$ cat src/rtl/prog_loader.sv
// Byte-stream program loader: receives LEN, N data bytes and CSUM, writes the data
// bytes into program RAM from BASE_ADDR and holds the CPU off while loading or failed.
module prog_loader #(
  parameter logic [7:0] BASE_ADDR     = 8'h00,
  parameter bit         HOLD_AT_RESET = 1'b1
) (
  input  logic       clk,
  input  logic       rst_n,
  input  logic       start,
  input  logic [7:0] in_data,
  input  logic       in_valid,
  output logic       in_ready,
  output logic       ram_we,
  output logic [7:0] ram_addr,
  output logic [7:0] ram_wdata,
  output logic       cpu_hold,
  output logic       busy,
  output logic       done,
  output logic       err
);

  typedef enum logic [2:0] {
    S_IDLE, S_LEN, S_DATA, S_CSUM, S_DONE, S_ERR
  } state_t;

  state_t     state_q, state_d;
  logic [8:0] count_q;   // data bytes still expected; 9 bits so LEN=0 can mean 256
  logic [7:0] sum_q;
  logic [7:0] offset_q;
  logic       accept;
  logic       hold_d;

  assign busy     = (state_q == S_LEN) || (state_q == S_DATA) || (state_q == S_CSUM);
  assign in_ready = busy;
  assign done     = (state_q == S_DONE);
  assign err      = (state_q == S_ERR);
  assign accept   = in_valid && in_ready;

  always_comb begin
    // NOTE: every signal gets a default first so no path leaves it unassigned (no latch).
    state_d = state_q;
    case (state_q)
      S_IDLE, S_DONE, S_ERR: if (start) state_d = S_LEN;
      S_LEN:  if (accept) state_d = S_DATA;
      S_DATA: if (accept && count_q == 9'd1) state_d = S_CSUM;
      S_CSUM: if (accept) state_d = (in_data == sum_q) ? S_DONE : S_ERR;
      default: state_d = S_IDLE;
    endcase
    // A failed load keeps the CPU held until a good reload.
    hold_d = (state_d == S_LEN) || (state_d == S_DATA) ||
             (state_d == S_CSUM) || (state_d == S_ERR);
  end

  // NOTE: sequential state uses non-blocking assignments so every register samples pre-edge values.
  always_ff @(posedge clk) begin
    if (!rst_n) begin
      state_q   <= S_IDLE;
      count_q   <= '0;
      sum_q     <= '0;
      offset_q  <= '0;
      ram_we    <= 1'b0;
      ram_addr  <= BASE_ADDR;
      ram_wdata <= '0;
      cpu_hold  <= HOLD_AT_RESET;
    end else begin
      state_q  <= state_d;
      cpu_hold <= hold_d;
      ram_we   <= 1'b0;
      case (state_q)
        S_IDLE, S_DONE, S_ERR: begin
          if (start) begin
            count_q  <= '0;
            sum_q    <= '0;
            offset_q <= '0;
          end
        end
        S_LEN: begin
          if (accept) count_q <= (in_data == 8'd0) ? 9'd256 : {1'b0, in_data};
        end
        S_DATA: begin
          if (accept) begin
            ram_we    <= 1'b1;
            ram_addr  <= BASE_ADDR + offset_q;
            ram_wdata <= in_data;
            sum_q     <= sum_q + in_data;
            offset_q  <= offset_q + 8'd1;
            count_q   <= count_q - 9'd1;
          end
        end
        default: ;
      endcase
    end
  end

endmodule

$ cat config.mk
export PLATFORM = ihp-sg13g2
export DESIGN_NAME = prog_loader
export DESIGN_NICKNAME = d
export VERILOG_FILES = /design/src/rtl/prog_loader.sv
export SDC_FILE = /design/constraint.sdc
export NUM_CORES = 1
export LEC_CHECK = 0
export BUFFER_PORTS_ARGS = -buffer_cell sg13g2_buf_2
export CAP_MARGIN = 15
export CORE_ASPECT_RATIO = 0.9
export CORE_MARGIN = 25
export CORE_UTILIZATION = 58
export CTS_BUF_LIST = sg13g2_buf_16
export DETAILED_ROUTE_END_ITERATION = 10
export PLACE_DENSITY = 0.91
export SYNTH_ARGS = -nofsm -noshare
export SYNTH_HDL_FRONTEND = slang
export SYNTH_SLANG_ARGS = --single-unit
$ cat constraint.sdc
create_clock -name clk -period 1.4 [get_ports clk]
set_input_delay 0.28 -clock clk [delete_from_list [all_inputs] [get_ports clk]]
set_output_delay 0.28 -clock clk [all_outputs]
set_load 0.1 [all_outputs]
==> run metrics, run 1 <==
IO Port Bufs 33; status completed; Post-DP HPWL 7540 um; WS Path Type flip-flop to flip-flop; largest area contributor in the netlist dfrbpq_1; top post-synthesis cells by area dfrbpq_1 47%, a21oi_1 9.3%, nand2_1 6.7%, o21ai_1 4.9%, nor2_1 4.1%; fmax between 700 and 800 MHz; TritonCTS Sinks 46; Final Hold Viols 0; Routed WL approximately 10000 um; antenna violations before repair 0; Mean Syn Cell Area ~15 sq um; drt wl/cell roughly 23 um; Num CTS Buffers 9; largest net degree at the start of global routing 9; Ant. Diodes 0; layout cell share with drive strength beyond 1 between 15 and 20%; worst-case clock buffer depth 2; Mapped Area 4780 sq um; vias per cell 6.18; PnR worst setup slack 0.0206 ns; total number of vias 2727; Layout fillers 339; Critical Path RT 1.44 ns; Area Growth Syn to Fin 27.4%; remaining antenna violation count after routing 0; synth unique cells 28; htree depth 3; number of DRC markers in iteration 0 261; root buffer cell buf_16; Die H approximately 140 um; Pre-antenna DRT Iters 4; Final Cycle Share a little over nine tenths; core area 7900 sq um; Post-Syn Instances 326; residual DRC count 0; tap cells 0; Multi-input gate area roughly 2400 sq um; share of the synthesized area in the top cell type 47.2%; Skew-Pair Late Insertion Delay between 0.15 and 0.2 ns; Synth Warn # 1; CTS tree built; WHS 0.296 ns; final std cells w/o fill about 440; fin util 77.0%; Initial Util 60.4%; Hold WC Path Type flip-flop to flip-flop; Setup violations, final 0; CTS clk-pin slew, worst paths 0.02 ns; max_slew headroom 91.0%; placed cell count 426; max-fanout violation count 0; minimum clock period 1.38 ns; Worst Skew roughly 0.0026 ns; CP Data Arrival Time 1.42 ns; vias in the first global route about 2500; CP max FO 5; FP Rows 22; worst slew pin tran 0.225 ns; GRT Total Usage 7.08%; startpoint types flip-flop; Final Total Pwr 3.61 mW; Routability Congestion roughly 0.5; pre-CTS setup slack -0.0176 ns; Max-Cap Viols 0; Final Max Tran Viols 0; register bit count reported by yosys 46; Max IR drop VDD ~8 mV; Leak 152 nW; # IOs 34; Critical Path End Type flip-flop; nets 453; grt ovf 0; die area slightly below 20000 sq um; first-pass GRT wire length around 16000 um; RSZ-0062 raised after global routing yes; Power Dens Cells between 500 and 600 nW/um^2; Die W 146 um; Synth Flop Type dfrbpq_1; Seq/Total Area, Yosys around 47%; Reg area 2260 sq um
-- through the flow --
step | setup TNS [ns] | instance area (sq um)
floorplan | 0 | 5110
global placement | 0 | 5580
detailed placement | -0.0176 | 5580
CTS | 0 | 6000
global route | -0.201 | 6090
finish | 0 | 6090
-- cell families after synthesis --
group | Yosys count | share of synthesized area [%]
other | 1 | 0.152
buffers and inverters | 26 | 3.69
xor gates and xnor gates | 13 | 3.95
and+or+nand+nor | 144 | 25.7
DFF | 46 | 47.2
AOI/OAI and AO/OA | 96 | 19.3
-- metal layers --
| metal | share of wire [%] | track usage (%) | vias up | routed length, um |
|---|---|---|---|---|
| Metal1 | - | - | 1349 | - |
| Metal2 | 54 | 19.4 | 1219 | 5590 |
| Metal3 | 38 | 10.0 | 151 | 3950 |
| Metal4 | 7.4 | 0.263 | 8 | 771 |
| Metal5 | 0.49 | 0 | - | 51 |
-- layout make-up --
| class | instances | area share, % |
|---|---|---|
| clock inverters | 2 | 0.179 |
| multi-input cells | 253 | 39.1 |
| clock buffers | 9 | 6.71 |
| tie cells | 46 | 5.49 |
| inverters | 9 | 0.835 |
| repair buffers | 76 | 10.6 |
| flip-flops and latches | 46 | 37.1 |
-- final timing paths --
check	startpoint	to	slack [ns]	cells past startpoint
worst max-delay path	sum_q[1]$_SDFFE_PN0P_	sum_q[7]$_SDFFE_PN0P_	0.02	9
worst min-delay path	ram_wdata[3]$_SDFFE_PN0P_	ram_wdata[3]$_SDFFE_PN0P_	0.30	2
worst max register to register	sum_q[1]$_SDFFE_PN0P_	sum_q[7]$_SDFFE_PN0P_	0.02	9
worst min register to register	ram_wdata[3]$_SDFFE_PN0P_	ram_wdata[3]$_SDFFE_PN0P_	0.30	2
-- timing repair --
item / CTS / global route
setup endpoints to repair: 0 / 26
hold buffers: 0 / 0
gates resized for setup: 0 / 15
setup buffers: 0 / 4
-- cell usage in the layout, fill, tap and decap left out, types with 3 or more instances in the layout --
master,synthesis,final
nand3b_1,7,7
nor2_2,1,3
a21oi_2,0,4
buf_2,1,42
tiehi,1,46
buf_1,16,32
or2_1,10,10
nor4_1,3,3
nand2b_1,4,4
xor2_1,6,6
xnor2_1,7,7
nand2_1,44,44
nor2b_1,7,5
and2_1,11,11
o21ai_1,26,26
nand3_1,11,11
nor3_1,12,11
buf_16,0,9
nor2_1,27,25
dfrbpq_1,46,44
a22oi_1,15,15
a21oi_1,49,45
a21o_1,5,5
inv_1,8,10
nand4_1,3,3
-- Yosys cell counts (8+ instances only) --
cell type / count
nand2_1: 44
buf_1: 16
a21oi_1: 49
dfrbpq_1: 46
or2_1: 10
o21ai_1: 26
nor3_1: 12
a22oi_1: 15
nand3_1: 11
inv_1: 8
and2_1: 11
nor2_1: 27
-- critical path, stage by stage, from the launching register on --
cell and delay [ns]:
dfrbpq_2 0.21, a22oi_1 0.12, o21ai_1 0.16, nand3b_1 0.14, nand3_1 0.09, buf_1 0.10, a21o_1 0.12, a21oi_1 0.09
nor3_1 0.12, nand3b_1 0.10
-- sequential cells by signal (all words and copies together) (netlist names) --
register	count
count_q	9
offset_q	8
ram_addr	8
ram_wdata	8
sum_q	8
state_q	3
cpu_hold	1
ram_we	1
-- power breakdown --
group / internal (mW) / switching, mW
sequential: 1.83 / 0.0245
clock: 0.937 / 0.402
combinational: 0.131 / 0.285
total: 2.90 / 0.712
(Power assumes the default switching activity.)
==> run 2: changes to the inputs <==
--- a/config.mk
+++ b/config.mk
@@ -7,12 +7,14 @@
 export LEC_CHECK = 0
 export BUFFER_PORTS_ARGS = -buffer_cell sg13g2_buf_2
 export CAP_MARGIN = 15
+export CELL_PAD_IN_SITES_DETAIL_PLACEMENT = 1
+export CELL_PAD_IN_SITES_GLOBAL_PLACEMENT = 1
 export CORE_ASPECT_RATIO = 0.9
 export CORE_MARGIN = 25
-export CORE_UTILIZATION = 58
+export CORE_UTILIZATION = 46
 export CTS_BUF_LIST = sg13g2_buf_16
 export DETAILED_ROUTE_END_ITERATION = 10
-export PLACE_DENSITY = 0.91
+export PLACE_DENSITY = 0.92
 export SYNTH_ARGS = -nofsm -noshare
 export SYNTH_HDL_FRONTEND = slang
 export SYNTH_SLANG_ARGS = --single-unit
==> constraint.sdc (replaced) <==
create_clock -name clk -period 1.4 [get_ports clk]
set_input_delay 0.14 -clock clk [delete_from_list [all_inputs] [get_ports clk]]
set_output_delay 0.14 -clock clk [all_outputs]
set_load 0.1 [all_outputs]
==> run metrics, run 2 (same netlist as run 1, synthesis figures left out) <==
Final Total Pwr 3.63 mW (+0.40%); Post-DP HPWL 8420 um (+12%); Hold WC Path Type primary input to flip-flop; fin util 60.1% (-17 points); TritonCTS Sinks 46 (unchanged); IO Port Bufs 33 (unchanged); layout cell share with drive strength beyond 1 15.1% (-0.090 points); CTS tree built; # IOs 34 (unchanged); Critical Path End Type flip-flop; fmax 729 MHz (+0.61%); htree depth 3 (unchanged); drt wl/cell 25.9 um (+10%); CP max FO 5 (unchanged); tap cells 0 (unchanged); Area Growth Syn to Fin 26.8%; max_slew headroom 91.1% (about the same); grt ovf 0 (unchanged); CTS clk-pin slew, worst paths 0.02 ns (about the same); Worst Skew 0.00135 ns (-0.00127 ns); CTS Hold Bufs 0 (unchanged); Initial Util 47.4% (-13 points); Final Cycle Share 97.9% (-0.60 points); Setup violations, final 0 (unchanged); Pre-antenna DRT Iters 4 (unchanged); Max-Cap Viols 0 (unchanged); number of DRC markers in iteration 0 183 (-30%); most frequent cells in the layout 47 x a21oi_1, 46 x tiehi, 43 x nand2_1, 42 x dfrbpq_1, 40 x buf_2; core area 10100 sq um (+27%); largest net degree at the start of global routing 9 (unchanged); Final Max Tran Viols 0 (unchanged); number of flip-flops in the largest register 9 (unchanged); Max IR drop VDD 10.6 mV (+33%); nets 449 (-0.88%); Die W 157 um (+8.1%); Ant. Diodes 0 (unchanged); most common cell after layout, fill and taps aside a21oi_1; residual DRC count 0 (unchanged); Final Hold Viols 0 (unchanged); Leak 235 nW (+54%); Num CTS Buffers 9 (unchanged); GRT Total Usage 6.76% (-0.32 points); vias in the first global route 2648 (+4.5%); minimum clock period 1.37 ns (-0.00843 ns); Top reg by flops count_q; startpoint types flip-flop; total number of vias 2655 (-2.6%); WHS 0.202 ns (-0.0939 ns); remaining antenna violation count after routing 0 (unchanged); Skew-Pair Late Insertion Delay 0.16 ns (about the same); FP Rows 25 (+14%); status completed; Routability Congestion 0.506 (+0.60%); Routed WL 11300 um (+9.0%); first-pass GRT wire length 17700 um (+10%); worst slew pin tran 0.224 ns (-0.00131 ns); die area 23100 sq um (+16%); Power Dens Cells 599 nW/um^2 (+0.88%); root buffer cell buf_16; CP Data Arrival Time 1.41 ns (about the same); antenna violations before repair 0 (unchanged); vias per cell 6.08 (-1.7%); Critical Path RT 1.43 ns (about the same); max-fanout violation count 0 (unchanged); worst-case clock buffer depth 2 (unchanged); Die H 147 um (+7.8%); WS Path Type flip-flop to flip-flop
run 2: worst max-delay path, stage by stage, from the launching register on:
cell	delay, ns
dfrbpq_2	0.20
a22oi_1	0.17
nor3_1	0.08
o21ai_1	0.14
nand3_1	0.17
a21o_1	0.18
and3_1	0.11
o21ai_1	0.11
nand3b_1	0.10
run 2: where the power goes:
group	switching, mW	internal [mW]
combinational	0.293	0.129
clock	0.409	0.937
sequential	0.0247	1.84
total	0.726	2.90
run 2: timing repair:
item                                    4_1_cts  5_1_grt
endpoints found under the setup margin        1       33
gates resized for setup                       0       17
endpoints found under the hold margin         0        0
pin swaps                                     1        6
setup buffers                                 1        2
run 2: metrics by stage:
stage	setup TNS [ns]	std cells	setup WS [ns]	area, sq um
final	0	437	0.0291	6060
after global routing	-0.0750	437	-0.0341	6060
after CTS	0	436	0.0187	5990
after detailed placement	-0.0461	424	-0.0461	5560
after global placement	0	424	0.105	5560
after floorplan	0	371	0.0206	5110
run 2: routing by layer:
metal / vias to the layer above / wire length, um / track usage, % / part of all wire [%]
Metal1: 1337 / - / - / -
Metal2: 1240 / 6550 / 18.9 / 58
Metal3: 75 / 4250 / 9.12 / 38
Metal4: 3 / 479 / 0 / 4.2
Metal5: - / 24 / 0 / 0.21
run 2: worst paths after layout:
path | cells past startpoint | startpoint | slack, ns | endpoint
setup / recovery | 8 | sum_q[0]$_SDFFE_PN0P_ | 0.03 | sum_q[7]$_SDFFE_PN0P_
hold / removal | 2 | rst_n | 0.20 | state_q[0]$_SDFF_PN0_
setup reg to reg | 8 | sum_q[0]$_SDFFE_PN0P_ | 0.03 | sum_q[7]$_SDFFE_PN0P_
hold reg to reg | 2 | ram_addr[0]$_SDFFE_PN0P_ | 0.29 | ram_addr[0]$_SDFFE_PN0P_
run 2: layout make-up:
class | instances | area [sq um]
fill | 699 | 4010
multi-input combinational | 253 | 2380
sequential | 46 | 2260
timing repair buffer | 72 | 610
clock buffer | 9 | 408
tie | 46 | 334
inverter | 9 | 50.8
clock inverter | 2 | 10.9
==> run 3: changes to the inputs <==
--- a/config.mk
+++ b/config.mk
@@ -12,7 +12,6 @@
 export CORE_ASPECT_RATIO = 0.9
 export CORE_MARGIN = 25
 export CORE_UTILIZATION = 46
-export CTS_BUF_LIST = sg13g2_buf_16
 export DETAILED_ROUTE_END_ITERATION = 10
 export PLACE_DENSITY = 0.92
 export SYNTH_ARGS = -nofsm -noshare
==> run metrics, run 3 (same netlist as run 1, synthesis figures left out) <==
die area 23100 sq um (unchanged); CTS clk-pin slew, worst paths 0.05 ns (+0.03 ns); hold path depth 2 (unchanged); total number of vias 2578 (-2.9%); reg2reg end sum_q[7]$_SDFFE_PN0P_; minimum clock period 1.34 ns (-0.0294 ns); CTS tree built; Final Max Tran Viols 0 (unchanged); Die H 147 um (unchanged); most common cell after layout, fill and taps aside a21oi_1; fmax 745 MHz (+2.2%); R2R cell count 8 (unchanged); Critical Path End Type flip-flop; RSZ-0062 raised after global routing yes; max-fanout violation count 0 (unchanged); root buffer cell buf_4; Num CTS Buffers 9 (unchanged); nets 449 (unchanged); first-pass GRT wire length 17000 um (-3.9%); vias per cell 5.90 (-2.9%); CP max FO 5 (unchanged); worst slew pin tran 0.226 ns (+0.00173 ns); Leak 241 nW (+2.3%); Worst Skew 0.00633 ns (+0.00498 ns); Setup violations, final 0 (unchanged); TritonCTS Sinks 46 (unchanged); PnR worst setup slack 0.0585 ns (+0.0294 ns); largest net degree at the start of global routing 9 (unchanged); final std cells w/o fill 437 (unchanged); Routability Congestion 0.506 (unchanged); GRT Total Usage 6.47% (-0.28 points); FP Rows 25 (unchanged); Final Hold Viols 0 (unchanged); Final Total Pwr 2.80 mW (-23%); Reg-to-Reg Start sum_q[0]$_SDFFE_PN0P_; startpoint types flip-flop; residual DRC count 0 (unchanged); status completed; Power Dens Cells 485 nW/um^2 (-19%); drt wl/cell 24.3 um (-5.9%); Routed WL 10600 um (-5.9%); Max IR drop VDD 13.1 mV (+23%); max_slew headroom 91.0% (about the same); IO Port Bufs 33 (unchanged); Reg2Reg Setup Slack 0.06 ns (+0.03 ns); TNS Setup 0 ns (unchanged); remaining antenna violation count after routing 0 (unchanged); Ant. Diodes 0 (unchanged); tap cells 0 (unchanged); CP Data Arrival Time 1.45 ns (+0.04 ns); Post-DP HPWL 8420 um (unchanged); Final Cycle Share 95.8% (-2.1 points); most frequent cells in the layout 47 x a21oi_1, 46 x tiehi, 43 x nand2_1, 42 x dfrbpq_1, 41 x buf_2; Skew-Pair Late Insertion Delay 0.23 ns (+0.07 ns); worst-case clock buffer depth 2 (unchanged); grt ovf 0 (unchanged); Pre-antenna DRT Iters 4 (unchanged); Critical Path RT 1.51 ns (+0.08 ns); # IOs 34 (unchanged); pre-CTS setup slack -0.0461 ns (unchanged); vias in the first global route 2639 (-0.34%); antenna violations before repair 0 (unchanged); number of DRC markers in iteration 0 154 (-16%); Top reg by flops count_q; Hold WC Path Type primary input to flip-flop; core area 10100 sq um (unchanged); placed cell count 424 (unchanged); Initial Util 47.4% (unchanged); layout cell share with drive strength beyond 1 15.1% (unchanged); Max-Cap Viols 0 (unchanged); number of flip-flops in the largest register 9 (unchanged); Hold Path Sink state_q[0]$_SDFF_PN0_; htree depth 3 (unchanged); CTS Hold Bufs 0 (unchanged); HP Start rst_n; Die W 157 um (unchanged); Area Growth Syn to Fin 20.9%; WS Path Type flip-flop to flip-flop
run 3: critical path, cell delays in order (launching register included):
cell,delay [ns]
dfrbpq_2,0.22
a22oi_1,0.13
o21ai_1,0.17
nand3b_1,0.13
nand3_1,0.10
a21o_1,0.16
a21oi_1,0.10
o21ai_1,0.13
nand3b_1,0.10
run 3: how the worst max path moves through the flow:
stage | from | end
2_1_floorplan | state_q[1]$_SDFF_PN0_ | cpu_hold$_SDFF_PN1_
3_5_place_dp | sum_q[0]$_SDFFE_PN0P_ | sum_q[7]$_SDFFE_PN0P_
3_3_place_gp | sum_q[0]$_SDFFE_PN0P_ | sum_q[7]$_SDFFE_PN0P_
5_1_grt | sum_q[0]$_SDFFE_PN0P_ | sum_q[5]$_SDFFE_PN0P_
4_1_cts | state_q[0]$_SDFF_PN0_ | count_q[6]$_SDFFE_PN0P_
6_report | sum_q[0]$_SDFFE_PN0P_ | sum_q[7]$_SDFFE_PN0P_
run 3: power by group:
part / internal (mW) / switching [mW]
Combinational: 0.128 / 0.286
Clock: 0.241 / 0.297
Sequential: 1.82 / 0.0248
run 3: repair_timing:
action	in CTS	in global routing
pin swaps	1	6
setup endpoints to repair	2	30
resized for setup	1	15
setup buffers	1	2
run 3: routing by layer:
| metal | wire (um) | track usage [%] | vias up | part of all wire (%) |
|---|---|---|---|---|
| Metal1 | - | - | 1339 | - |
| Metal2 | 6090 | 17.2 | 1190 | 57 |
| Metal3 | 4200 | 9.44 | 49 | 40 |
| Metal4 | 331 | 0 | 0 | 3.1 |
| Metal5 | 0 | 0 | - | 0 |
run 3: final cells by class:
cell class	instances	area (sq um)
Sequential cell	46	2260
Multi-Input combinational cell	253	2380
Timing Repair Buffer	72	604
Fill cell	737	4300
Clock inverter	2	10.9
Clock buffer	9	131
Inverter	9	50.8
Tie cell	46	334
run 3: metrics by stage:
stage                     util (%)  hold WS (ns)  cell area, sq um
after floorplan                  -         0.227              5110
after global placement        55.2         0.287              5560
after detailed placement      55.2         0.295              5560
after CTS                     56.6         0.103              5700
after global routing          57.3         0.106              5770
final                         57.3         0.122              5770
